$ cat config.mk
export PLATFORM = asap7
export DESIGN_NAME = param_updown_counter
export DESIGN_NICKNAME = d
export VERILOG_FILES = /design/src/rtl/param_updown_counter.sv
export SDC_FILE = /design/constraint.sdc
export NUM_CORES = 1
export LEC_CHECK = 0
export BUFFER_PORTS_ARGS = -buffer_cell BUFx3_ASAP7_75t_R
export CORE_MARGIN = 1
export CORE_UTILIZATION = 48
export CORNER = TC
export CTS_BUF_LIST = BUFx4_ASAP7_75t_R
export CTS_CLUSTER_DIAMETER = 20
export DETAILED_ROUTE_END_ITERATION = 8
export PLACE_DENSITY = 0.71
export SLEW_MARGIN = 10
export SYNTH_ARGS = -nofsm -noshare
export SYNTH_HDL_FRONTEND = slang
export SYNTH_SLANG_ARGS = --single-unit
$ cat constraint.sdc
# times in ps, capacitances in fF
create_clock -name clk -period 570 [get_ports clk]
set_input_delay 57 -clock clk [delete_from_list [all_inputs] [get_ports clk]]
set_output_delay 57 -clock clk [all_outputs]
set_load 1 [all_outputs]
$ cat src/rtl/param_updown_counter.sv
// Parameterised up/down counter with wrap, saturate, one-shot and ping-pong modes.
// All outputs are registered; step arithmetic is carried one bit wider than the count.
module param_updown_counter #(
    parameter int unsigned WIDTH = 14,
    parameter int unsigned CMIN  = 0,
    parameter int unsigned CMAX  = 100,
    parameter int unsigned STEP  = 1
) (
    input  logic             clk,
    input  logic             rst,
    input  logic             en,
    input  logic             clr,
    input  logic             load,
    input  logic [WIDTH-1:0] data_in,
    input  logic             up_down,
    input  logic [1:0]       mode,
    output logic [WIDTH-1:0] count,
    output logic             dir,
    output logic             tc,
    output logic             done
);

    localparam int unsigned XW = WIDTH + 1;
    localparam logic [XW-1:0] MIN_X      = XW'(CMIN);
    localparam logic [XW-1:0] MAX_X      = XW'(CMAX);
    localparam logic [XW-1:0] STEP_X     = XW'(STEP);
    localparam logic [XW-1:0] MIN_STEP_X = XW'(CMIN + STEP);

    localparam logic [1:0] MODE_WRAP    = 2'b00;
    localparam logic [1:0] MODE_ONESHOT = 2'b10;
    localparam logic [1:0] MODE_PING    = 2'b11;

    logic [WIDTH-1:0] count_n;
    logic             dir_n;
    logic             tc_n;
    logic             done_n;

    logic [XW-1:0] count_x;
    logic [XW-1:0] data_x;
    logic [XW-1:0] up_sum;
    logic [XW-1:0] stepped;
    logic [XW-1:0] clamped;
    logic          step_up;
    logic          over;
    logic          under;
    logic          limit;
    logic          wrap_mode;
    logic          ping_mode;
    logic          frozen;
    logic          dir_reload;

    // Step datapath, limit detection and next-state selection.
    always_comb begin
        count_x    = {1'b0, count};
        data_x     = {1'b0, data_in};
        wrap_mode  = (mode == MODE_WRAP);
        ping_mode  = (mode == MODE_PING);
        frozen     = (mode == MODE_ONESHOT) && done;
        step_up    = ping_mode ? dir : up_down;
        dir_reload = ping_mode ? 1'b1 : up_down;
        up_sum     = count_x + STEP_X;
        over       = (up_sum > MAX_X);
        under      = (count_x < MIN_STEP_X);

        if (step_up) begin
            stepped = over ? (wrap_mode ? MIN_X : MAX_X) : up_sum;
        end else begin
            stepped = under ? (wrap_mode ? MAX_X : MIN_X) : (count_x - STEP_X);
        end

        // Saturating modes only flag arrival at the limit, not dwelling on it.
        if (wrap_mode) begin
            limit = step_up ? over : under;
        end else if (step_up) begin
            limit = (stepped == MAX_X) && (count_x != MAX_X);
        end else begin
            limit = (stepped == MIN_X) && (count_x != MIN_X);
        end

        if (data_x < MIN_X) begin
            clamped = MIN_X;
        end else if (data_x > MAX_X) begin
            clamped = MAX_X;
        end else begin
            clamped = data_x;
        end

        count_n = count;
        dir_n   = ping_mode ? dir : up_down;
        tc_n    = 1'b0;
        done_n  = (mode == MODE_ONESHOT) ? done : 1'b0;

        if (clr) begin
            count_n = WIDTH'(MIN_X);
            dir_n   = dir_reload;
            done_n  = 1'b0;
        end else if (load) begin
            count_n = WIDTH'(clamped);
            dir_n   = dir_reload;
            done_n  = 1'b0;
        end else if (en && !frozen) begin
            count_n = WIDTH'(stepped);
            tc_n    = limit;
            if (limit && (mode == MODE_ONESHOT)) begin
                done_n = 1'b1;
            end
            if (limit && ping_mode) begin
                dir_n = ~dir;
            end
        end
    end

    // State register.
    always_ff @(posedge clk or negedge rst) begin
        if (!rst) begin
            count <= WIDTH'(CMIN);
            dir   <= 1'b1;
            tc    <= 1'b0;
            done  <= 1'b0;
        end else begin
            count <= count_n;
            dir   <= dir_n;
            tc    <= tc_n;
            done  <= done_n;
        end
    end

endmodule

* Word-level counts from Yosys, hierarchy flattened *
Cells that the tools add are included.

word-level totals
  flip-flop bits (word level) = 17
  latch bits = 0
  memory bits (writable) = 0
  bits in read-only memories = 0
  bits of input ports = 22
  output and inout bits = 17
  word-level logic and storage cells = 51
  memories = 0

operators by class
  add/sub/neg operators = 2
  multiply operators = 0
  divide/modulo/power cells = 0
  $lt $le $gt $ge = 3
  equal/unequal tests = 4
  shift-type cells = 0
  multiplexer cells = 26
  bitwise operators = 1
  reductions and logical operators = 11

operator list
  cell                                                                              count
  14-bit 2-to-1 mux                                                                 4
  15-bit 2-to-1 mux                                                                 3
  1-bit 2-to-1 mux                                                                  17
  14-bit by 1-bit adder with 15-bit output, second input constant                   1
  15-bit by 7-bit equality test with 1-bit output, second input constant            1
  15-bit by 7-bit greater-than comparator with 1-bit output, second input constant  1
  15-bit logical NOT                                                                1
  14-bit by 1-bit subtractor with 15-bit output, second input constant              1
  14-bit by 7-bit greater-than comparator with 1-bit output, second input constant  1
  14-bit by 1-bit < comparator with 1-bit output, second input constant             1
  7-bit 2-to-1 mux                                                                  2
  14-bit by 7-bit != test with 1-bit output, second input constant                  1
  14-bit nonzero test                                                               1
  1-bit logical AND                                                                 6
  2-bit equality test, second input constant                                        2
  3-bit nonzero test                                                                1
  2-bit logical NOT                                                                 1
  1-bit logical NOT                                                                 1
  1-bit NOT                                                                         1

* Logic depth before layout (Yosys ltp) *
Gate-level depths: netlist (run 1).

  depth after elaboration = 13
  mapped depth = 10
  mapped depth without buffers = 9

* Worst setup path before layout (run 1) *
Ideal clock, no wire load.

  kind = register to register
  start point = register count[2]
  end point = register dir
  library setup time = 7.7 ps
  arrival = 424.8 ps
  data required time = 562.3 ps
  slack = 137.5 ps
  cell stages (with the launch flop) = 11
  path buffers = 1
  period minus slack after synthesis = 432.5 ps
  cells stage by stage = DFFASRHQNx1 > BUFx2 > AND3x1 > AND5x1 > XNOR2x2 > OR5x1 > AO221x1 > AO21x1 > OR4x1 > OR4x1 > AND3x2

between the ends
  cells in the longest elaborated chain, start to end = 13
  elaborated cells between the ends (all ways) = 21
  classes of those cells = 2 x add/sub; 2 x order compare; 2 x eq/ne; 10 x mux; 5 x reduce/logical

ends and longest elaborated chain
  item                                                                                   RTL line  text
  start: declaration                                                                     17        output logic [WIDTH-1:0] count,
  start signal: assignment                                                               116       count <= WIDTH'(CMIN);
  start signal: assignment                                                               121       count <= count_n;
  14-bit by 1-bit adder with 15-bit output                                               61        up_sum = count_x + STEP_X;
  15-bit by 7-bit greater-than comparator with 1-bit output                              62        over = (up_sum > MAX_X);
  15-bit 2-to-1 mux                                                                      66        stepped = over ? (wrap_mode ? MIN_X : MAX_X) : up_sum;
  15-bit 2-to-1 mux                                                                      65        if (step_up) begin
  15-bit by 7-bit equality test with 1-bit output or 15-bit logical NOT (tied branches)  75, 77
  1-bit logical AND, on equally long branches                                            75, 77
  1-bit 2-to-1 mux                                                                       74        end else if (step_up) begin
  1-bit 2-to-1 mux *                                                                     72        if (wrap_mode) begin
  1-bit logical AND *                                                                    107       if (limit && ping_mode) begin
  1-bit 2-to-1 mux *                                                                     107
  1-bit 2-to-1 mux *                                                                     101       end else if (en && !frozen) begin
  1-bit 2-to-1 mux *                                                                     97        end else if (load) begin
  1-bit 2-to-1 mux *                                                                     93        if (clr) begin
  net dir_n                                                                              34        logic dir_n;
  end signal: assignment                                                                 122       dir <= dir_n;
  end: declaration                                                                       18        output logic dir,

Mark *: on every way through the listed nets, which the timed path passes. The rest lies on a longest branch.
A chain may end at the register's enable or synchronous reset.

* Worst setup path after layout (run 1) *
  start point = register count[4]
  end point = register dir

Same word-level chain as after synthesis.

==> results of run 1 <==
[cells in the mapped netlist (5+ instances only)]
| library cell | n | area share |
|---|---|---|
| AND4x1 | 9 | 0.036 |
| OR3x1 | 10 | 0.034 |
| XNOR2x2 | 8 | 0.050 |
| OA21x2 | 10 | 0.040 |
| OAI21x1 | 5 | 0.023 |
| AO221x1 | 8 | 0.046 |
| AND2x2 | 8 | 0.027 |
| AO21x1 | 13 | 0.045 |
| BUFx2 | 10 | 0.029 |
| NAND2x1 | 10 | 0.034 |
| AOI21x1 | 9 | 0.041 |
| NOR2x1 | 13 | 0.045 |
| DFFASRHQNx1 | 17 | 0.25 |
| INVx1 | 26 | 0.045 |
| AND3x1 | 14 | 0.048 |
[area by class of cell]
class                      count  area share
multi-input combinational    155       0.555
sequential                    17       0.211
timing repair buffer          38       0.109
tap                           52      0.0498
inverter                      26      0.0373
tie                           17      0.0244
clock buffer                   4      0.0134
[worst max-delay path by stage]
| stage | start | endpoint | slack (ps) | cells after the start |
|---|---|---|---|---|
| final | count[4]$_DFFE_PN0P_ | dir$_DFF_PN1_ | 101 | 9 |
| after global routing | count[4]$_DFFE_PN0P_ | dir$_DFF_PN1_ | 91 | 9 |
| after CTS | count[4]$_DFFE_PN0P_ | dir$_DFF_PN1_ | 104 | 9 |
| after detailed placement | count[4]$_DFFE_PN0P_ | dir$_DFF_PN1_ | 109 | 9 |
| after global placement | count[0]$_DFFE_PN0P_ | dir$_DFF_PN1_ | 112 | 9 |
| after floorplan | count[2]$_DFFE_PN0P_ | dir$_DFF_PN1_ | 138 | 10 |
[state kept, by name, indices dropped and copies added (netlist names)]
name,flops
count,14
dir,1
done,1
tc,1
[per-layer routing]
layer | global-route usage | part of all wire
M7 | 0 | 0
M6 | 0 | 0
M5 | 0.0201 | 0.023
M4 | 0.0328 | 0.12
M3 | 0.172 | 0.47
M2 | 0.202 | 0.39
[worst register-to-register path, stage delays in order (launching register included)]
cell and delay, ps:
DFFASRHQNx1 97, OR5x1 75, OR2x2 37, OAI21x1 22, AOI211x1 54, AND2x2 41, OA222x2 31, OR4x1 49
NAND2x1 19, AND3x2 28
[metrics by stage]
step / area [um2] / cells / hold WS, ps / worst slack, ps
detailed placement: 30.1 / 305 / 62.1 / 109
finish: 30.5 / 309 / 2.18 / 101
global route: 30.5 / 309 / 2.92 / 91.1
global placement: 30.1 / 305 / 61.9 / 112
floorplan: 26.2 / 227 / 30.3 / 138
CTS: 30.5 / 309 / 2.80 / 104
[power breakdown]
group / leakage [nW] / switching [mW] / internal, mW / total (mW)
Combinational: 20.4 / 0.0274 / 0.0293 / 0.0568
Clock: 0.477 / 0.0120 / 0.0126 / 0.0246
Sequential: 2.53 / 0.00478 / 0.0238 / 0.0286
[cell families after synthesis]
family                 after synthesis  share of synthesized area
XOR/XNOR                             9                     0.0565
AO/OA/AOI/OAI                       63                      0.296
buffers and inverters               38                     0.0845
AND/OR/NAND/NOR                     83                      0.309
other                                1                    0.00171
flip-flops                          17                      0.252
==> reports/results.ini, run 1 <==
[setup_path]
end_kind = register
cp_slowest_cell = DFFASRHQNx1
crit-reg2reg-launch = count[4]$_DFFE_PN0P_
cp_slowest_stage_delay_ps = 97
rr_worst_depth = 9
cp-start-kind = register
crit_chain = OR5x1 > OR2x2 > OAI21x1 > AOI211x1 > AND2x2 > OA222x2 > OR4x1 > NAND2x1 > AND3x2
required_ps = 605
critPathKind = reg -> reg
reg2reg_slack_ps = 101
r2r_end = dir$_DFF_PN1_
crit_family = simple AND/OR/NAND/NOR gates
path_buf_inv = 0
crit_fanout = 11
cp.arrival_ps = 505

[die]
ios = 39
fp.dieH_um = 9.29
die_w_um = 9.29
die_area_um2 = 86.4
start_util = 0.503
core_area_um2 = 50.8
fp-row-count = 26

[pwr]
power_uw = 110
total_leakage_power_nw = 23.4
pwr_density_cell_nw_per_um2 = 3610
ir_drop_v = 0.000909

[synth]
syn_avg_cell_area_um2 = 0.121
synth_async_sr_flop_share = 1.00
yosysSeqAreaShare = 0.252
yosys_warnings = 1
yosysUniqueCellTypes = 33
netlist_area_um2 = 25.5
synthCells = 211
ys_seq_elements = 17
ys.flop_type = DFFASRHQNx1

[min_path]
hold_class = in -> async

[finish]
diodes = 0
syn_to_final_growth_pct = 19.3
ff_latch_area_um2 = 6.44
final_common_cell = BUFx3
drive_above_1_share = 0.319
multi_input_area_um2 = 16.9
nFillCells = 304
nNetsFinal = 280
fin_util = 0.600
layout_common_cells = 38 x BUFx3, 26 x INVx1, 17 x DFFASRHQNx1, 17 x TIEHIx1, 14 x AND3x1

[timing]
fmax_mhz = 2130
max_slew.worst_pin.slew_ps = 101
finalCritPeriodShare = 0.823
period_minus_slack_ps = 469
finalSetupViolCount = 0
hold_violations = 0
slew_violations = 0
rsz0062_at_grt = false
finalSetupTns_ps = 0
skew_ps = 2.40
slew_headroom = 0.685

[global_route]
grt_max_degree = 18
grt_pass1_wl_um = 971
grt_pass1_vias = 2001
grt_use_total = 0.0879
gr-total-overflow = 0

[clock_network]
ctsResizeCount = 0
cts_buffers = 3
ctsHoldBuffers = 0
cts_buffer_depth = 2
cts.sinks = 17
cts_tree = built
clk_latency_ps = 52
cts_setup_buffers = 0
h-tree-depth = 1
clock-root-buffer = BUFx4
path_clk_slew_ps = 21

[drt]
dr_wl_m3_um = 284
routedWlPerCell_um = 1.96
wl_m2_um = 237
routed_wl_um = 607
drtIter0Drc = 113
vias = 2197
viasPerCell = 7.11
drc = 0
ant_nets = 0
dr_wl_m4_um = 70
dr.pass1.iters = 3

[status]
status = finished, final reports clean

[place]
portBuffers = 38
dpl.hpwl_um = 483
routabilityCongestion = 0.549

[flow_run]
drv_cap = 0

Power figures use the tool's default switching activity.
==> inputs of run 2 (changes only) <==
--- a/config.mk
+++ b/config.mk
@@ -12,7 +12,7 @@
 export CTS_BUF_LIST = BUFx4_ASAP7_75t_R
 export CTS_CLUSTER_DIAMETER = 20
 export DETAILED_ROUTE_END_ITERATION = 8
-export PLACE_DENSITY = 0.71
+export PLACE_DENSITY = 0.74
 export SLEW_MARGIN = 10
 export SYNTH_ARGS = -nofsm -noshare
 export SYNTH_HDL_FRONTEND = slang
==> constraint.sdc (replaced) <==
# times in ps, capacitances in fF
create_clock -name clk -period 400 [get_ports clk]
set_input_delay 40 -clock clk [delete_from_list [all_inputs] [get_ports clk]]
set_output_delay 40 -clock clk [all_outputs]
set_load 1 [all_outputs]
==> reports/results.ini, run 2 (synthesis gave the netlist of run 1 again) <==
[finish]
stdcell_count = 341  ; +10%
diodes = 0  ; unchanged
regMostFlops = count
nNetsFinal = 312  ; +11%
largest_reg_flops = 14  ; unchanged
final_common_cell = BUFx3
stdcell_area_um2 = 33.6  ; +10%
drive_above_1_share = 0.401  ; +0.0823
layout_common_cells = 68 x BUFx3, 26 x INVx1, 17 x DFFASRHQNx1, 17 x TIEHIx1
fin_util = 0.662  ; +0.0617
syn_to_final_growth_pct = 31.6

[global_route]
grt_max_degree = 18  ; unchanged
grt_pass1_vias = 2144  ; +7.1%
busiest_layer = M2
grtUsagem3 = 0.184  ; +0.0123
gr-total-overflow = 0  ; unchanged
grtUsagem4 = 0.0277  ; -0.00516
grt_use_total = 0.0930  ; +0.00511
grtUsagem2 = 0.217  ; +0.0150
grt_pass1_wl_um = 1040  ; +6.6%

[timing]
slew_violations = 0  ; unchanged
skew_ps = 2.16  ; -0.244 ps
hold_violations = 0  ; unchanged
finalCritPeriodShare = 1.00  ; +0.179
fmax_mhz = 2490  ; +17%
rsz0062_at_grt = true
slew_headroom = 0.706  ; +0.0214
max_slew.worst_pin.slew_ps = 94.0  ; -6.86 ps
finalSetupViolCount = 1  ; +1
period_minus_slack_ps = 401  ; -68.3 ps
setup_ws_ps = -1.07  ; -102 ps

[drt]
routed_wl_um = 651  ; +7.2%
drc = 0  ; unchanged
vias = 2433  ; +11%
routedWlPerCell_um = 1.91  ; -2.8%
ant_nets = 0  ; unchanged
dr.pass1.iters = 4  ; +1
drtIter0Drc = 37  ; -67%
viasPerCell = 7.13  ; +0.35%

[place]
dpl.hpwl_um = 527  ; +9.0%
routabilityCongestion = 0.569  ; +3.6%
dp_cells = 330  ; +8.2%
placed_area_um2 = 32.4  ; +7.9%
portBuffers = 38  ; unchanged

[setup_path]
cp.arrival_ps = 437  ; -68 ps
worstSetupStartpoint = count[5]$_DFFE_PN0P_
crit_fanout = 4  ; -7
crit-reg2reg-launch = count[5]$_DFFE_PN0P_
critPathKind = reg -> reg
required_ps = 436  ; -170 ps
end_kind = register
cp-start-kind = register

[clock_network]
path_clk_slew_ps = 21  ; about the same
h-tree-depth = 1  ; unchanged
clk_latency_ps = 51  ; about the same
cts.sinks = 17  ; unchanged
cts_tree = built
clock-root-buffer = BUFx4
cts_buffer_depth = 2  ; unchanged
cts_buffers = 3  ; unchanged

[pwr]
share_seq_of_total_power = 0.214  ; -0.046
ir_drop_v = 0.00147  ; +61%
pwr_density_cell_nw_per_um2 = 5170  ; +43%
pwr-share-comb = 0.584  ; +0.068
p_sw_uw = 67.3  ; +52%
total_leakage_power_nw = 28.5  ; +22%
internal_power_uw = 106  ; +62%
clkPwrFrac = 0.202  ; -0.022
p_sw_frac = 0.388  ; -0.0140

[status]
violations = setup timing
status = finished, violations left

[die]
core_area_um2 = 50.8  ; unchanged
fp.dieH_um = 9.29  ; unchanged
die_w_um = 9.29  ; unchanged
die_area_um2 = 86.4  ; unchanged
ios = 39  ; unchanged
start_util = 0.503  ; unchanged
fp-row-count = 26  ; unchanged

[min_path]
hold_class = in -> async

[flow_run]
drv_cap = 0  ; unchanged

## run 2: changes by cell type in the layout (fill, tap and decap cells not counted), sizes merged
cell | previous run | this run
BUF | 42 | 74
## run 2: area by class of cell
type                            instances  area, um2
Clock buffer                            4      0.408
Fill cell                             288       17.2
Inverter                               26       1.14
Multi-Input combinational cell        155       17.2
Sequential cell                        17       6.44
Tap cell                               52       1.52
Tie cell                               17      0.744
Timing Repair Buffer                   70       6.17
## run 2: worst max-delay path, cell delays in order, from the launching register on
cell and delay (ps):
DFFASRHQNx1 74, AND4x1 42, BUFx3 22, AND5x1 47, NOR2x1 21, OA21x2 27, OR3x1 28, AO22x1 27
OR4x1 49, NAND2x1 17, AND3x2 28
## run 2: worst paths after layout
| kind | endpoint | slack (ps) | cells past startpoint |
|---|---|---|---|
| max in group asynchronous | dir$_DFF_PN1_ | 362 | 2 |
| worst min-delay path | count[6]$_DFFE_PN0P_ | 0.6 | 2 |
| worst max-delay path | dir$_DFF_PN1_ | -1 | 10 |
| worst min register to register | count[12]$_DFFE_PN0P_ | 69 | 1 |
| min in group clk | count[4]$_DFFE_PN0P_ | 10 | 2 |
| worst max register to register | dir$_DFF_PN1_ | -1 | 10 |
## run 2: what timing repair did
item,in CTS,in global routing
hold buffers,1,0
endpoints found under the setup margin,1,2
setup buffers,2,4
pin swaps,0,5
gates resized for setup,0,1
hold endpoints to repair,17,0
## run 2: through the flow
| step | TNS (ps) | setup slack (ps) | power [mW] | hold WS, ps |
|---|---|---|---|---|
| final | -1.07 | -1.07 | 0.174 | 0.648 |
| after global routing | -13.3 | -7.69 | 0.178 | 1.85 |
| after CTS | 0 | 0.0842 | 0.169 | 2.14 |
| after detailed placement | -1.36 | -1.04 | 0.134 | 45.2 |
| after global placement | 0 | 4.74 | 0.133 | 45.0 |
| after floorplan | -44.1 | -22.1 | 0.107 | 13.3 |
## run 2: metal layers
metal	vias up	routed length [um]
M2	1298	233
M1	912	-
M6	0	0
M4	20	89
M7	-	0
M5	0	16
M3	203	312
## run 2: power groups by stage
stage	registers, mW	clock network, mW	logic [mW]
4_1_cts	0.0370	0.0347	0.0970
3_5_place_dp	0.0380	0	0.0955
3_3_place_gp	0.0380	0	0.0951
5_1_grt	0.0372	0.0363	0.105
2_1_floorplan	0.0363	0	0.0710
6_report	0.0371	0.0351	0.101
==> inputs of run 3 (changes only) <==
--- a/config.mk
+++ b/config.mk
@@ -12,7 +12,7 @@
 export CTS_BUF_LIST = BUFx4_ASAP7_75t_R
 export CTS_CLUSTER_DIAMETER = 20
 export DETAILED_ROUTE_END_ITERATION = 8
-export PLACE_DENSITY = 0.74
+export PLACE_DENSITY = 0.71
 export SLEW_MARGIN = 10
 export SYNTH_ARGS = -nofsm -noshare
 export SYNTH_HDL_FRONTEND = slang
==> constraint.sdc (replaced) <==
# times in ps, capacitances in fF
create_clock -name clk -period 395 [get_ports clk]
set_input_delay 39.5 -clock clk [delete_from_list [all_inputs] [get_ports clk]]
set_output_delay 39.5 -clock clk [all_outputs]
set_load 1 [all_outputs]
==> reports/results.ini, run 3 (synthesis gave the netlist of run 1 again) <==
[timing]
finalSetupViolCount = 2  ; +1
fmax_mhz = 2510  ; +0.65%
slew_headroom = 0.709  ; +0.00287
skew_ps = 2.54  ; +0.381 ps
hold_violations = 3  ; +3
slew_violations = 0  ; unchanged
setup_ws_ps = -3.46  ; -2.39 ps
holdWs_ps = -0.385  ; -1.03 ps
finalCritPeriodShare = 1.01  ; +0.00609
period_minus_slack_ps = 398  ; -2.61 ps
max_slew.worst_pin.slew_ps = 93.1  ; -0.917 ps
rsz0062_at_grt = true

[setup_path]
end_kind = register
cp_slowest_cell = DFFASRHQNx1
critPathKind = reg -> reg
cp_slowest_stage_delay_ps = 75  ; about the same
required_ps = 430  ; -5 ps
cp-start-kind = register
cp.arrival_ps = 434  ; -3 ps
crit_fanout = 5  ; +1
crit_chain = AND3x4 > AND5x1 > XNOR2x2 > OR5x1 > AO221x1 > AO21x1 > OR4x1 > NAND2x1 > AND3x2

[clock_network]
cts_buffer_depth = 2  ; unchanged
cts.sinks = 17  ; unchanged
h-tree-depth = 1  ; unchanged
clk_latency_ps = 52  ; about the same
path_clk_slew_ps = 21  ; about the same
cts_buffers = 3  ; unchanged
clock-root-buffer = BUFx4
cts_tree = built

[finish]
regMostFlops = count
diodes = 0  ; unchanged
layout_common_cells = 69 x BUFx3, 26 x INVx1, 17 x DFFASRHQNx1, 17 x TIEHIx1
nNetsFinal = 313  ; +0.32%
syn_to_final_growth_pct = 31.2
largest_reg_flops = 14  ; unchanged
final_common_cell = BUFx3
stdcell_area_um2 = 33.5  ; -0.26%
nFillCells = 286  ; -0.69%
drive_above_1_share = 0.400  ; -0.00138

[place]
routabilityCongestion = 0.558  ; -1.9%
dp_slack_ps = -6.74  ; -5.70 ps
placed_area_um2 = 32.7  ; +0.81%
dpl.hpwl_um = 548  ; +4.1%
portBuffers = 38  ; unchanged

[die]
fp.dieH_um = 9.29  ; unchanged
fp-row-count = 26  ; unchanged
die_w_um = 9.29  ; unchanged
core_area_um2 = 50.8  ; unchanged
die_area_um2 = 86.4  ; unchanged
ios = 39  ; unchanged
start_util = 0.503  ; unchanged

[status]
status = finished, violations left
violations = hold timing, setup timing

[drt]
routed_wl_um = 660  ; +1.4%
vias = 2427  ; -0.25%
viasPerCell = 7.10  ; -0.54%
ant_nets = 0  ; unchanged
drtIter0Drc = 83  ; +120%
dr.pass1.iters = 2  ; -2
drc = 0  ; unchanged
routedWlPerCell_um = 1.93  ; +1.1%

[min_path]
hold_class = in -> async

[global_route]
grt_use_total = 0.0942  ; +0.00124
grt_max_degree = 18  ; unchanged
grt_pass1_wl_um = 1040  ; about the same
gr-total-overflow = 0  ; unchanged
grt_pass1_vias = 2182  ; +1.8%

[flow_run]
drv_cap = 0  ; unchanged

[pwr]
ir_drop_v = 0.00140  ; -4.5%
total_leakage_power_nw = 28.7  ; +0.75%
pwr_density_cell_nw_per_um2 = 5200  ; +0.68%

## run 3: cell types whose count changed in the layout (fill, tap and decap cells not counted)
| cell | previous run | this run |
|---|---|---|
| BUFx3 | 68 | 69 |
| AND5x2 | 1 | 0 |
| AND5x1 | 3 | 4 |
## run 3: repair_timing
action / CTS / global route
hold buffers: 1 / 0
endpoints found under the setup margin: 2 / 3
setup buffers: 3 / 1
resized for setup: 0 / 0
hold endpoints to repair: 17 / 0
pin swaps: 5 / 3
## run 3: power by group
group	switching, mW	total [mW]	internal (mW)
clock network	0.0170	0.0352	0.0182
registers	0.00308	0.0374	0.0344
logic	0.0467	0.102	0.0550
total	0.0667	0.174	0.108
## run 3: layout make-up
| cell class | count | area [um2] | share of cell area |
|---|---|---|---|
| Multi-Input combinational cell | 155 | 17.0 | 0.508 |
| Sequential cell | 17 | 6.44 | 0.192 |
| Timing Repair Buffer | 71 | 6.25 | 0.187 |
| Tap cell | 52 | 1.52 | 0.0452 |
| Inverter | 26 | 1.14 | 0.0339 |
| Tie cell | 17 | 0.744 | 0.0222 |
| Clock buffer | 4 | 0.408 | 0.0122 |
## run 3: path summary, 6_finish.rpt
kind / startpoint / to / slack [ps] / cells after the start
max in group asynchronous: rst / dir$_DFF_PN1_ / 358 / 2
setup / recovery: count[1]$_DFFE_PN0P_ / dir$_DFF_PN1_ / -3 / 9
hold reg to reg: done$_DFF_PN0_ / done$_DFF_PN0_ / 68 / 1
hold / removal: rst / count[12]$_DFFE_PN0P_ / -0.4 / 2
min in group clk: data_in[3] / count[3]$_DFFE_PN0P_ / 10 / 2
setup reg to reg: count[1]$_DFFE_PN0P_ / dir$_DFF_PN1_ / -3 / 9
## run 3: metal layers
metal	GRT usage	up-vias	wire, um
M6	0	0	0
M2	0.217	1313	226
M5	0.0220	0	16
M7	0	-	0
M4	0.0239	17	91
M3	0.192	183	326
M1	-	914	-
## run 3: critical path, delay by kind of cell (launching register included)
kind / cells / cell delay (ps)
DFF: 1 / 75
xor gates and xnor gates: 1 / 38
AOI/OAI and AO/OA: 2 / 52
and+or+nand+nor: 6 / 217
## run 3: stage by stage
step	hold slack, ps	std cells	total power, mW	setup TNS (ps)	util
finish	-0.385	342	0.174	-5.24	0.660
global route	0.570	342	0.180	-22.5	0.660
CTS	0.507	341	0.173	-0.350	0.658
detailed placement	44.1	333	0.137	-12.2	0.644
global placement	44.1	333	0.137	-2.24	0.644
floorplan	12.8	227	0.109	-55.8	-
